<file path="src/rtl/ht16d35a_pkg.sv">
// ht16d35a_pkg: shared types, defaults and chunk sizing for the HT16D35A frame writer
package ht16d35a_pkg;
  localparam logic [7:0] WRITE_CMD_DEF = 8'h80;
  typedef enum logic [2:0] {IDLE, FETCH, LAUNCH, WAIT_ACK, WAIT_DONE, DONE} fw_state_t;
  function automatic int chunk_len(input int rem, input int d);
    return rem < d ? rem : d;
  endfunction
endpackage

</file>
<file path="src/rtl/ht16d35a_frame_writer.sv">
// ht16d35a_frame_writer: splits a framebuffer frame into HT16D35A display-RAM write transactions
module ht16d35a_frame_writer
  import ht16d35a_pkg::*;
#(
  parameter int NUM_SELECTS = 2,
  parameter int OUT_BYTES = 8,
  parameter int OUT_BYTES_SZ = $clog2(OUT_BYTES),
  parameter int FB_BYTES = 32,
  parameter int FB_ADDR_SZ = $clog2(FB_BYTES),
  parameter logic [7:0] WRITE_CMD = WRITE_CMD_DEF
) (
  input  logic                    clk,
  input  logic                    reset,
  input  logic                    start,
  input  logic [NUM_SELECTS-1:0]  target_cs,
  output logic                    wr_busy,
  output logic                    done,
  output logic                    fb_rd,
  output logic [FB_ADDR_SZ-1:0]   fb_addr,
  input  logic [7:0]              fb_data,
  output logic                    activate,
  output logic [NUM_SELECTS-1:0]  in_cs,
  output logic [7:0]              out_data [OUT_BYTES],
  output logic [OUT_BYTES_SZ-1:0] out_count,
  input  logic                    spi_busy
);
  localparam int D = OUT_BYTES - 2;
  localparam int IW = FB_ADDR_SZ + 1;
  fw_state_t st_q, st_d;
  logic [IW-1:0] idx_q, idx_d, rcnt_q, rcnt_d, ccnt_q, ccnt_d, n;
  logic [NUM_SELECTS-1:0] cs_q, cs_d;
  logic [OUT_BYTES_SZ-1:0] cnt_q, cnt_d;
  logic [7:0] buf_q [OUT_BYTES];
  logic [7:0] buf_d [OUT_BYTES];
  logic cap_q;
  assign n = IW'(chunk_len(FB_BYTES - int'(idx_q), D));
  assign fb_addr = fb_rd ? FB_ADDR_SZ'(idx_q + rcnt_q) : '0;
  assign wr_busy = st_q != IDLE && st_q != DONE;
  assign in_cs = cs_q;
  assign out_count = cnt_q;
  assign out_data = buf_q;
  // state, counters and transaction buffer registers
  always_ff @(posedge clk) begin
    if (reset) begin
      st_q <= IDLE;
      idx_q <= '0;
      rcnt_q <= '0;
      ccnt_q <= '0;
      cs_q <= '0;
      cnt_q <= '0;
      buf_q <= '{default: '0};
      cap_q <= 1'b0;
    end else begin
      st_q <= st_d;
      idx_q <= idx_d;
      rcnt_q <= rcnt_d;
      ccnt_q <= ccnt_d;
      cs_q <= cs_d;
      cnt_q <= cnt_d;
      buf_q <= buf_d;
      cap_q <= fb_rd;
    end
  end
  // sequencing: fetch a chunk, hand it to the controller, wait out its busy window
  always_comb begin
    st_d = st_q;
    idx_d = idx_q;
    rcnt_d = rcnt_q;
    ccnt_d = ccnt_q;
    cs_d = cs_q;
    cnt_d = cnt_q;
    buf_d = buf_q;
    fb_rd = 1'b0;
    activate = 1'b0;
    done = 1'b0;
    case (st_q)
      IDLE: if (start) begin
        st_d = FETCH;
        cs_d = target_cs;
        idx_d = '0;
        rcnt_d = '0;
        ccnt_d = '0;
      end
      FETCH: begin
        fb_rd = rcnt_q < n;
        if (fb_rd) rcnt_d = rcnt_q + 1'b1;
        if (cap_q) begin
          ccnt_d = ccnt_q + 1'b1;
          for (int k = 2; k < OUT_BYTES; k++) if (int'(ccnt_q) + 2 == k) buf_d[k] = fb_data;
          if (ccnt_q == n - 1'b1) begin
            st_d = LAUNCH;
            cnt_d = OUT_BYTES_SZ'(n + 1'b1);
            buf_d[0] = WRITE_CMD;
            buf_d[1] = 8'(idx_q);
          end
        end
      end
      LAUNCH: if (!spi_busy) begin
        activate = 1'b1;
        st_d = WAIT_ACK;
      end
      WAIT_ACK: if (spi_busy) st_d = WAIT_DONE;
      WAIT_DONE: if (!spi_busy) begin
        idx_d = idx_q + n;
        rcnt_d = '0;
        ccnt_d = '0;
        st_d = int'(idx_d) >= FB_BYTES ? DONE : FETCH;
      end
      DONE: begin
        done = 1'b1;
        st_d = IDLE;
      end
      default: st_d = IDLE;
    endcase
  end
endmodule

</file>
<file path="config.mk">
export PLATFORM = asap7
export DESIGN_NAME = ht16d35a_frame_writer
export DESIGN_NICKNAME = d
export VERILOG_FILES = /design/src/rtl/ht16d35a_pkg.sv /design/src/rtl/ht16d35a_frame_writer.sv
export SDC_FILE = /design/constraint.sdc
export NUM_CORES = 1
export LEC_CHECK = 0
export BUFFER_PORTS_ARGS = -buffer_cell BUFx2_ASAP7_75t_R
export CORE_MARGIN = 1
export CORE_UTILIZATION = 37
export CORNER = BC
export DETAILED_ROUTE_END_ITERATION = 6
export GPL_TIMING_DRIVEN = 0
export SYNTH_ARGS = -nofsm -noshare
export SYNTH_HDL_FRONTEND = slang
export SYNTH_SLANG_ARGS = --single-unit
</file>
<file path="constraint.sdc">
# times in ps, capacitances in fF
create_clock -name clk -period 470 [get_ports clk]
set_input_delay 23.5 -clock clk [delete_from_list [all_inputs] [get_ports clk]]
set_output_delay 23.5 -clock clk [all_outputs]
set_load 5 [all_outputs]
</file>
==> impl_metrics.ini, run 1 <==
[hold_path]
hold_end = out_data[25]
hold_depth = 2
hold_start = fb_data[1]
hold_class = input pin to flop

[grt]
grt_pass1_vias = 4301
overflow = 0
grt_pass1_wl_um = 2260
grt_max_degree = 16
grt_usage_pct = 7.80

[synthesis]
ys_seq_area_share_pct = 37.4
synth_area_leaders = DFFHQNx1, OA211x2, INVx1
yosysWarnings = 1
ys_seq_elements = 82
synth_cell_type_count = 39
avgSynthCellArea_sq_um = 0.125
netlist_area_sq_um = 63.9
synth_top_area_share_pct = 37.4
async_flop_share_pct = 0
yosysTopAreaCell = DFFHQNx1
synth_flop_cell = DFFHQNx1
postSynthCellCount = 510

[sta]
setup_violations = 0
post-route-period-util_pct = 71.5
slew_viol_final = 0
max_slew_margin_pct = 81.6
grt_setup_unrepaired = false
fmax_mhz = 2980
clock_skew_ps = 3.55
finalHoldViolations = 0
fin_ws_ps = 134
tightest_slew_ps = 58.9
setup_tns_ps = 0
period_needed_ps = 336

[route]
postRouteAntennaNets = 0
drcViolationCount = 0
routedWlPerCell_um = 2.05
viasPerCell = 6.78
drt_wl_total_um = 1470
first_pass_iters = 4
via_count = 4856
dr.first_iter.drc_count = 114

[critical_path]
regToRegSetupSlack_ps = 206
worstPathArrival_ps = 313
ff2ff_path_depth = 8
critical_path.max_fanout = 10
crit_slowest_cell = DFFHQNx1
critical-path-max-stage-delay_ps = 62
r2r_end = rcnt_q[2]
r2r_start = idx_q[3]
required_ps = 447
endpoint_kind = primary output
crit_path_start_kind = flop
path_class = flop to primary output
crit_chain = AND4x1 -> XNOR2x2 -> OR4x1 -> AO32x1 -> AO22x2 -> BUFx12f -> AND2x2 -> BUFx2

[pwr]
leakage_nw = 52.8
irDropWorstVdd_mv = 2.72
power_density_nw_per_um2 = 8380

[die]
die_w_um = 15.1
initial_utilization_pct = 37.7
die_h_um = 15.1
io_pins = 92
rows = 48
core-area_sq_um = 169
die-area_sq_um = 229

[cts]
tritoncts = done
cts_buffer_depth = 2
htree_levels = 3
clkLatencyLatePin_ps = 49
cts_root_buffer = BUFx4
cts_sinks = 82
clk_pin_slew_ps = 21
cts_buffers = 9

[placed_design]
pre_cts_slack_ps = 191
port_buffers = 81
gp_congestion = 0.550
dpl.hpwl_um = 1080
place_area_sq_um = 73.0

[cells_and_area]
fin_nets = 633
antennaDiodeCount = 0
final_core_util_pct = 44.8
post-route-cell-area_sq_um = 75.9
drive_gt1_share_pct = 43.5
syn2layout_area_growth_pct = 18.7

[job]
drv_cap = 0

[run_status]
status = finished, final reports clean
## routing by layer
metal	wire (um)	GRT usage [%]	vias to the layer above	part of all wire, %
M1	-	-	1900	-
M2	598	17.9	2621	41
M3	719	15.7	286	49
M4	124	2.81	49	8.4
M5	28	1.48	0	1.9
M6	0	0	0	0
M7	0	0	-	0
## power by group
part | leakage (nW) | switching [mW] | internal [mW]
Clock | 1.81 | 0.105 | 0.101
Combinational | 37.5 | 0.0885 | 0.0620
Sequential | 13.5 | 0.00479 | 0.274
## worst max-delay path, delay by kind of cell (launching register included)
kind	cells	cell delay (ps)
buffers and inverters	2	38
XOR/XNOR	1	28
AO/OA/AOI/OAI	2	51
AND/OR/NAND/NOR	3	78
flip-flops	1	62
## worst max-delay path by stage
stage | end | cells past startpoint | slack (ps) | startpoint
3_5_place_dp | fb_addr[4] | 8 | 191 | idx_q[3]
2_1_floorplan | fb_addr[0] | 7 | 216 | idx_q[3]
4_1_cts | fb_addr[4] | 8 | 136 | idx_q[3]
3_3_place_gp | fb_addr[4] | 8 | 191 | idx_q[3]
5_1_grt | fb_addr[4] | 9 | 127 | idx_q[1]
6_report | fb_addr[4] | 8 | 134 | idx_q[3]
## metrics by stage
step           std cells  power (mW)  hold slack, ps
6_report             716       0.635            1.88
5_1_grt              716       0.651           0.237
4_1_cts              713       0.637           0.270
3_5_place_dp         695       0.439            40.4
3_3_place_gp         695       0.439            40.5
2_1_floorplan        518       0.413            34.6
## layout make-up
cell class,count,area [sq um]
inverters,87,3.86
tie cells,9,0.394
clock buffers,12,1.71
clock inverters,4,0.846
repair buffers,86,6.27
plain buffers,48,4.56
fillers,908,93.5
flip-flops and latches,82,23.9
multi-input cells,292,31.5
well taps,96,2.80
## Yosys cell counts (5+ instances only)
| master | instances |
|---|---|
| OR3x1 | 16 |
| BUFx2 | 31 |
| OAI21x1 | 9 |
| AND2x2 | 14 |
| AO21x1 | 37 |
| AND3x1 | 19 |
| NOR2x1 | 12 |
| OA211x2 | 64 |
| OR2x2 | 5 |
| OA21x2 | 13 |
| DFFHQNx1 | 82 |
| XNOR2x2 | 10 |
| BUFx6f | 10 |
| INVx1 | 85 |
| OR4x1 | 9 |
| NAND2x1 | 40 |
## registers in the layout (all words and copies together) (netlist names)
name	count
out_data	55
ccnt_q	6
idx_q	6
rcnt_q	6
out_count	3
st_q	3
in_cs	2
cap_q	1
## cells in the final DEF (no fill, tap or decap), types with 10 or more instances in the layout
master    count
NAND2x1      40
BUFx2       117
XNOR2x2      10
DFFHQNx1     82
NOR2x1       12
INVx1        85
AND2x2       14
BUFx6f       10
OR3x1        16
AND3x1       19
OA211x2      64
AO21x1       37
OA21x2       13
## what timing repair did
| action | in CTS | in global routing |
|---|---|---|
| endpoints found under the hold margin | 3 | 7 |
| hold buffers | 2 | 3 |
| gates resized for setup | 0 | 0 |
| setup buffers | 0 | 0 |
## logic make-up (layout without fill, tap and decap cells)
kind of cell             Yosys count  after routing  share of synthesized area [%]
adder cells (fa/ha/maj)            4              4                           1.28
other                              1              9                         0.0684
XOR/XNOR                          14             14                           3.51
AO/OA/AOI/OAI                    142            142                           24.7
flip-flops                        82             82                           37.4
AND/OR/NAND/NOR                  132            132                           19.8
buffers and inverters            135            237                           13.2
(Power assumes the default switching activity.)
==> run 2, diff against run 1 <==
--- a/config.mk
+++ b/config.mk
@@ -5,6 +5,7 @@
 export SDC_FILE = /design/constraint.sdc
 export NUM_CORES = 1
 export LEC_CHECK = 0
+export ABC_AREA = 1
 export BUFFER_PORTS_ARGS = -buffer_cell BUFx2_ASAP7_75t_R
 export CORE_MARGIN = 1
 export CORE_UTILIZATION = 37
==> constraint.sdc (replaced) <==
# times in ps, capacitances in fF
create_clock -name clk -period 330 [get_ports clk]
set_input_delay 16.5 -clock clk [delete_from_list [all_inputs] [get_ports clk]]
set_output_delay 16.5 -clock clk [all_outputs]
set_load 5 [all_outputs]
==> run 2 against run 1 <==
Compared with the run above: total power increased by 94%; worst setup slack worse by 120 ps; hold slack better by 0.95 ps; clock skew barely moved; via count decreased by 0.29%; sequential power rose by 62%; critical path depth is 6 higher; combinational power grew to 3.0 times the previous value; design area up 8.1%; register-to-register slack got worse by 190 ps; wire length decreased by 3.5%; global-route usage shrank 0.44 points.
==> impl_metrics.ini, run 2 <==
[run_status]
status = finished, final reports clean

[synthesis]
synth.most_common_cell = INVx1
synth_compound_area_share_pct = 21.2
synthAdderAreaFrac_pct = 1.21
synthXorXnorAreaFrac_pct = 3.32
yosysTopAreaCell = DFFHQNx1
yosys.area_share.simple_pct = 26.1
synth_flop_cell = DFFHQNx1
avgSynthCellArea_sq_um = 0.121
synth_comb_area_leader = simple AND/OR/NAND/NOR gates
netlist_area_sq_um = 67.7
async_flop_share_pct = 0
ys_seq_area_share_pct = 35.3
postSynthCellCount = 558
ys_seq_elements = 82
synth_cell_type_count = 32
synth_top_area_share_pct = 35.3
netlist_top_cells_count = INVx1, DFFHQNx1, NAND2x1
yosysWarnings = 1
synth_area_leaders = DFFHQNx1, NAND2x1, OA211x2

[cells_and_area]
final_core_util_pct = 45.9
nFillCells = 942
syn2layout_area_growth_pct = 21.1
multi_input_area_sq_um = 35.1
antennaDiodeCount = 0
final_common_cell = BUFx2
most-common-layout-cells = BUFx2, INVx1, DFFHQNx1, NAND2x1, OA211x2
drive_gt1_share_pct = 40.2
largest_reg_flops = 55
ff_latch_area_sq_um = 23.9
fin_nets = 705

[placed_design]
dpl.hpwl_um = 1080
gp_congestion = 0.561
port_buffers = 81

[die]
io_pins = 92
rows = 49
core-area_sq_um = 179
die_w_um = 15.5
die_h_um = 15.5
initial_utilization_pct = 37.9
die-area_sq_um = 241

[sta]
finalHoldViolations = 0
fin_hold_ws_ps = 2.84
slew_viol_final = 0
fmax_mhz = 3130
period_needed_ps = 319
max_slew_margin_pct = 79.7
setup_violations = 0
clock_skew_ps = 3.50
post-route-period-util_pct = 96.8
setup_tns_ps = 0
tightest_slew_ps = 65.1

[critical_path]
path_buf_inv = 5
r2r_start = idx_q[1]
r2r_end = st_q[2]
crit_slowest_cell = DFFHQNx2
worstPathArrival_ps = 303
path_class = flop to primary output
endpoint_kind = primary output
regToRegSetupSlack_ps = 13
cpLargestDelayFamily = buffers and inverters
crit_path_start_kind = flop
critical_path.max_fanout = 5
ff2ff_path_depth = 16
crit_chain = BUFx12f -> BUFx3 -> XOR2x2 -> NAND2x1 -> OAI21x1 -> OAI21x1 -> NAND2x2 -> XOR2x2 -> NAND2x1 -> OAI21x1 -> BUFx6f -> INVx2 -> AND3x1 -> BUFx3
critical-path-max-stage-delay_ps = 50
cp_common_cell = OAI21x1
required_ps = 314

[route]
viasPerCell = 6.13
via_count = 4842
postRouteAntennaNets = 0
drcViolationCount = 0
dr.first_iter.drc_count = 74
first_pass_iters = 4
drt_wl_total_um = 1420
dr_wl_m4_um = 111
wirelength_m2_um = 608
routedWlPerCell_um = 1.80
dr_wl_m3_um = 660

[pwr]
switching_power_mw = 0.456
p_clk_share_pct = 26.6
p_int_mw = 0.774
power_density_nw_per_um2 = 15000
irDropWorstVdd_mv = 3.55
power_frac_seq_pct = 36.8
leakage_nw = 56.9
pwr-share-comb_pct = 36.6
switching_share_pct = 37.1

[cts]
cts_sinks = 82
cts_root_buffer = BUFx4
tritoncts = done
cts_buffers = 9
htree_levels = 3
cts_buffer_depth = 2
clkLatencyLatePin_ps = 50
clk_pin_slew_ps = 23

[hold_path]
hold_depth = 3
hold_end = out_data[47]
hold_class = input pin to flop
hold_start = fb_data[7]

[job]
drv_cap = 0

[grt]
grt_pass1_wl_um = 2290
grt_usage_pct = 7.36
grt_pass1_vias = 4569
grt_max_degree = 16
overflow = 0
[run 2: layout make-up]
type | count | area share, %
Sequential cell | 82 | 29.2
Buffer | 40 | 4.45
Inverter | 110 | 6.15
Timing Repair Buffer | 110 | 10.2
Clock buffer | 12 | 2.47
Tie cell | 9 | 0.480
Tap cell | 98 | 3.49
Clock inverter | 4 | 0.747
Multi-Input combinational cell | 325 | 42.8
[run 2: logic make-up (layout without fill, tap and decap cells)]
kind of cell	after synthesis	in the layout
AND/OR/NAND/NOR	181	181
XOR/XNOR	14	14
flip-flops	82	82
AO/OA/AOI/OAI	126	126
other	1	9
adder cells (fa/ha/maj)	4	4
buffers and inverters	150	276
[run 2: worst max-delay path by stage]
stage                        start    endpoint  cells after the start
after global routing      idx_q[1]  fb_addr[0]                     14
after floorplan           idx_q[1]  fb_addr[0]                     13
after detailed placement  idx_q[2]     st_q[2]                     13
after CTS                 idx_q[1]  fb_addr[0]                     15
final                     idx_q[1]  fb_addr[0]                     14
after global placement    idx_q[2]     st_q[2]                     13
[run 2: what timing repair did]
action,in CTS,in global routing
cloned,0,0
pin swaps,4,6
hold endpoints to repair,40,0
setup endpoints to repair,6,5
setup buffers,11,5
gates resized for setup,2,5
hold buffers,13,0
[run 2: power by group through the flow]
stage | combinational [mW] | clock [mW] | sequential [mW]
global placement | 0.434 | 0 | 0.468
global route | 0.473 | 0.344 | 0.454
finish | 0.450 | 0.328 | 0.452
detailed placement | 0.436 | 0 | 0.468
CTS | 0.452 | 0.332 | 0.452
floorplan | 0.379 | 0 | 0.465
[run 2: worst register-to-register path, stage by stage, from the launching register on]
cell and delay (ps):
DFFHQNx2 50, BUFx12f 18, BUFx3 15, XOR2x2 25, NAND2x1 8, OAI21x1 7
OAI21x1 16, BUFx3 21, BUFx3 21, NAND2x2 15, NAND2x1 12, FAx1 27
NOR2x1 18, AO21x1 20, AO22x1 22, NAND3x1 15, AOI21x1 8
[run 2: metrics by stage]
stage,total power [mW],worst slack [ps],cell area (sq um),cells
floorplan,0.844,30.2,68.0,566
finish,1.23,10.5,82.0,790
global placement,0.902,3.43,76.8,745
detailed placement,0.905,2.39,76.8,745
global route,1.27,-0.184,82.0,790
CTS,1.24,3.43,81.4,785
[run 2: routing by layer]
layer | vias to the layer above | GRT usage (%) | part of all wire, %
M2 | 2574 | 17.7 | 43
M7 | - | 0 | 0
M5 | 0 | 2.28 | 2.7
M3 | 226 | 13.7 | 47
M1 | 2003 | - | -
M4 | 39 | 2.35 | 7.8
M6 | 0 | 0 | 0
==> run 3, diff against run 2 <==
--- a/config.mk
+++ b/config.mk
@@ -5,7 +5,6 @@
 export SDC_FILE = /design/constraint.sdc
 export NUM_CORES = 1
 export LEC_CHECK = 0
-export ABC_AREA = 1
 export BUFFER_PORTS_ARGS = -buffer_cell BUFx2_ASAP7_75t_R
 export CORE_MARGIN = 1
 export CORE_UTILIZATION = 37
==> run 3 against run 2 <==
Compared with the run above: sequential share of layout area rose by 1.9 points; register-to-register slack improved by 60 ps; highest routed layer unchanged; critical path depth fell by 6; non-clock buffer count fell by 2; clock power fell by 11%; largest power group unchanged; worst setup slack got worse by 2.3 ps.
==> impl_metrics.ini, run 3 (synthesis gave the netlist of run 1 again) <==
[run_status]
status = finished, final reports clean

[grt]
grt_max_degree = 16
grt_pass1_vias = 4348
grt_usage_pct = 7.86
overflow = 0
grt_pass1_wl_um = 2280

[placed_design]
port_buffers = 81
dpl.hpwl_um = 1080
gp_congestion = 0.550
pre_cts_slack_ps = 58.1

[sta]
setup_violations = 0
max_slew_margin_pct = 83.2
tightest_slew_ps = 53.7
period_needed_ps = 322
finalHoldViolations = 0
grt_setup_unrepaired = false
setup_tns_ps = 0
fin_ws_ps = 8.20
post-route-period-util_pct = 97.5
fmax_mhz = 3110
fin_hold_ws_ps = 3.98
clock_skew_ps = 3.25
slew_viol_final = 0

[job]
drv_cap = 0

[die]
io_pins = 92
core-area_sq_um = 169
die_h_um = 15.1
initial_utilization_pct = 37.7
rows = 48
die_w_um = 15.1
die-area_sq_um = 229

[cells_and_area]
most-common-layout-cells = BUFx2, INVx1, DFFHQNx1, OA211x2, NAND2x1
multi_input_area_sq_um = 31.5
drive_gt1_share_pct = 45.4
final_common_cell = BUFx2
final_core_util_pct = 45.5
ff_latch_area_sq_um = 24.0
fin_nets = 647
antennaDiodeCount = 0
syn2layout_area_growth_pct = 20.6
largest_reg_flops = 55
nFillCells = 916

[critical_path]
path_class = flop to primary output
worstPathArrival_ps = 305
endpoint_kind = primary output
critical_path.max_fanout = 10
crit_path_start_kind = flop
required_ps = 314

[cts]
cts_buffer_depth = 2
htree_levels = 3
clk_pin_slew_ps = 20
cts_buffers = 9
cts_root_buffer = BUFx4
tritoncts = done
cts_sinks = 82
clkLatencyLatePin_ps = 48

[pwr]
power_density_nw_per_um2 = 11800
leakage_nw = 54.3
irDropWorstVdd_mv = 3.88

[route]
via_count = 4815
first_pass_iters = 4
postRouteAntennaNets = 0
drcViolationCount = 0
drt_wl_total_um = 1470
dr.first_iter.drc_count = 135
viasPerCell = 6.60
routedWlPerCell_um = 2.01

[hold_path]
hold_class = input pin to flop
-- run 3: worst max-delay path, cell delays in order (launching register included) --
cell and delay, ps:
DFFHQNx2 57, AND4x1 36, XNOR2x2 28, OR4x1 25
AO32x1 22, AO22x2 29, BUFx12f 19, AND2x2 16
BUFx2 19
-- run 3: layout make-up --
cell class / instances / area share, %
tap: 96 / 3.63
buffer: 48 / 5.92
clock buffer: 12 / 2.21
inverter: 87 / 5.01
timing repair buffer: 100 / 9.59
tie: 9 / 0.511
clock inverter: 4 / 1.10
sequential: 82 / 31.1
multi-input combinational: 292 / 40.9
-- run 3: final timing paths --
kind	startpoint	endpoint	slack, ps	cells past startpoint
min reg2reg	out_count[2]	out_count[2]	41	1
max	idx_q[3]	fb_addr[0]	8	8
max reg2reg	idx_q[3]	rcnt_q[2]	73	8
min	target_cs[0]	in_cs[0]	4	3
-- run 3: per-layer routing --
| layer | share of wire [%] | GRT usage (%) | vias up | routed length, um |
|---|---|---|---|---|
| M7 | 0 | 0 | - | 0 |
| M6 | 0 | 0 | 0 | 0 |
| M5 | 2.2 | 1.48 | 0 | 33 |
| M4 | 8.8 | 2.81 | 46 | 130 |
| M3 | 48 | 15.8 | 250 | 711 |
| M2 | 40 | 18.1 | 2590 | 593 |
| M1 | - | - | 1929 | - |
-- run 3: power breakdown --
group	switching, mW	internal (mW)
clock network	0.149	0.144
registers	0.00591	0.391
logic	0.127	0.0909
-- run 3: stage by stage --
step                      cell area [sq um]  power [mW]  cells
after floorplan                        64.3       0.589    518
after global placement                 73.0       0.625    695
after detailed placement               73.0       0.626    695
after CTS                              76.3       0.910    722
after global routing                   77.1       0.931    730
final                                  77.1       0.909    730
-- run 3: timing repair --
action                                  CTS  global route
endpoints found under the hold margin    52             1
gates resized for setup                   0             4
hold buffers                             11             1
endpoints found under the setup margin    0             5
setup buffers                             0             7
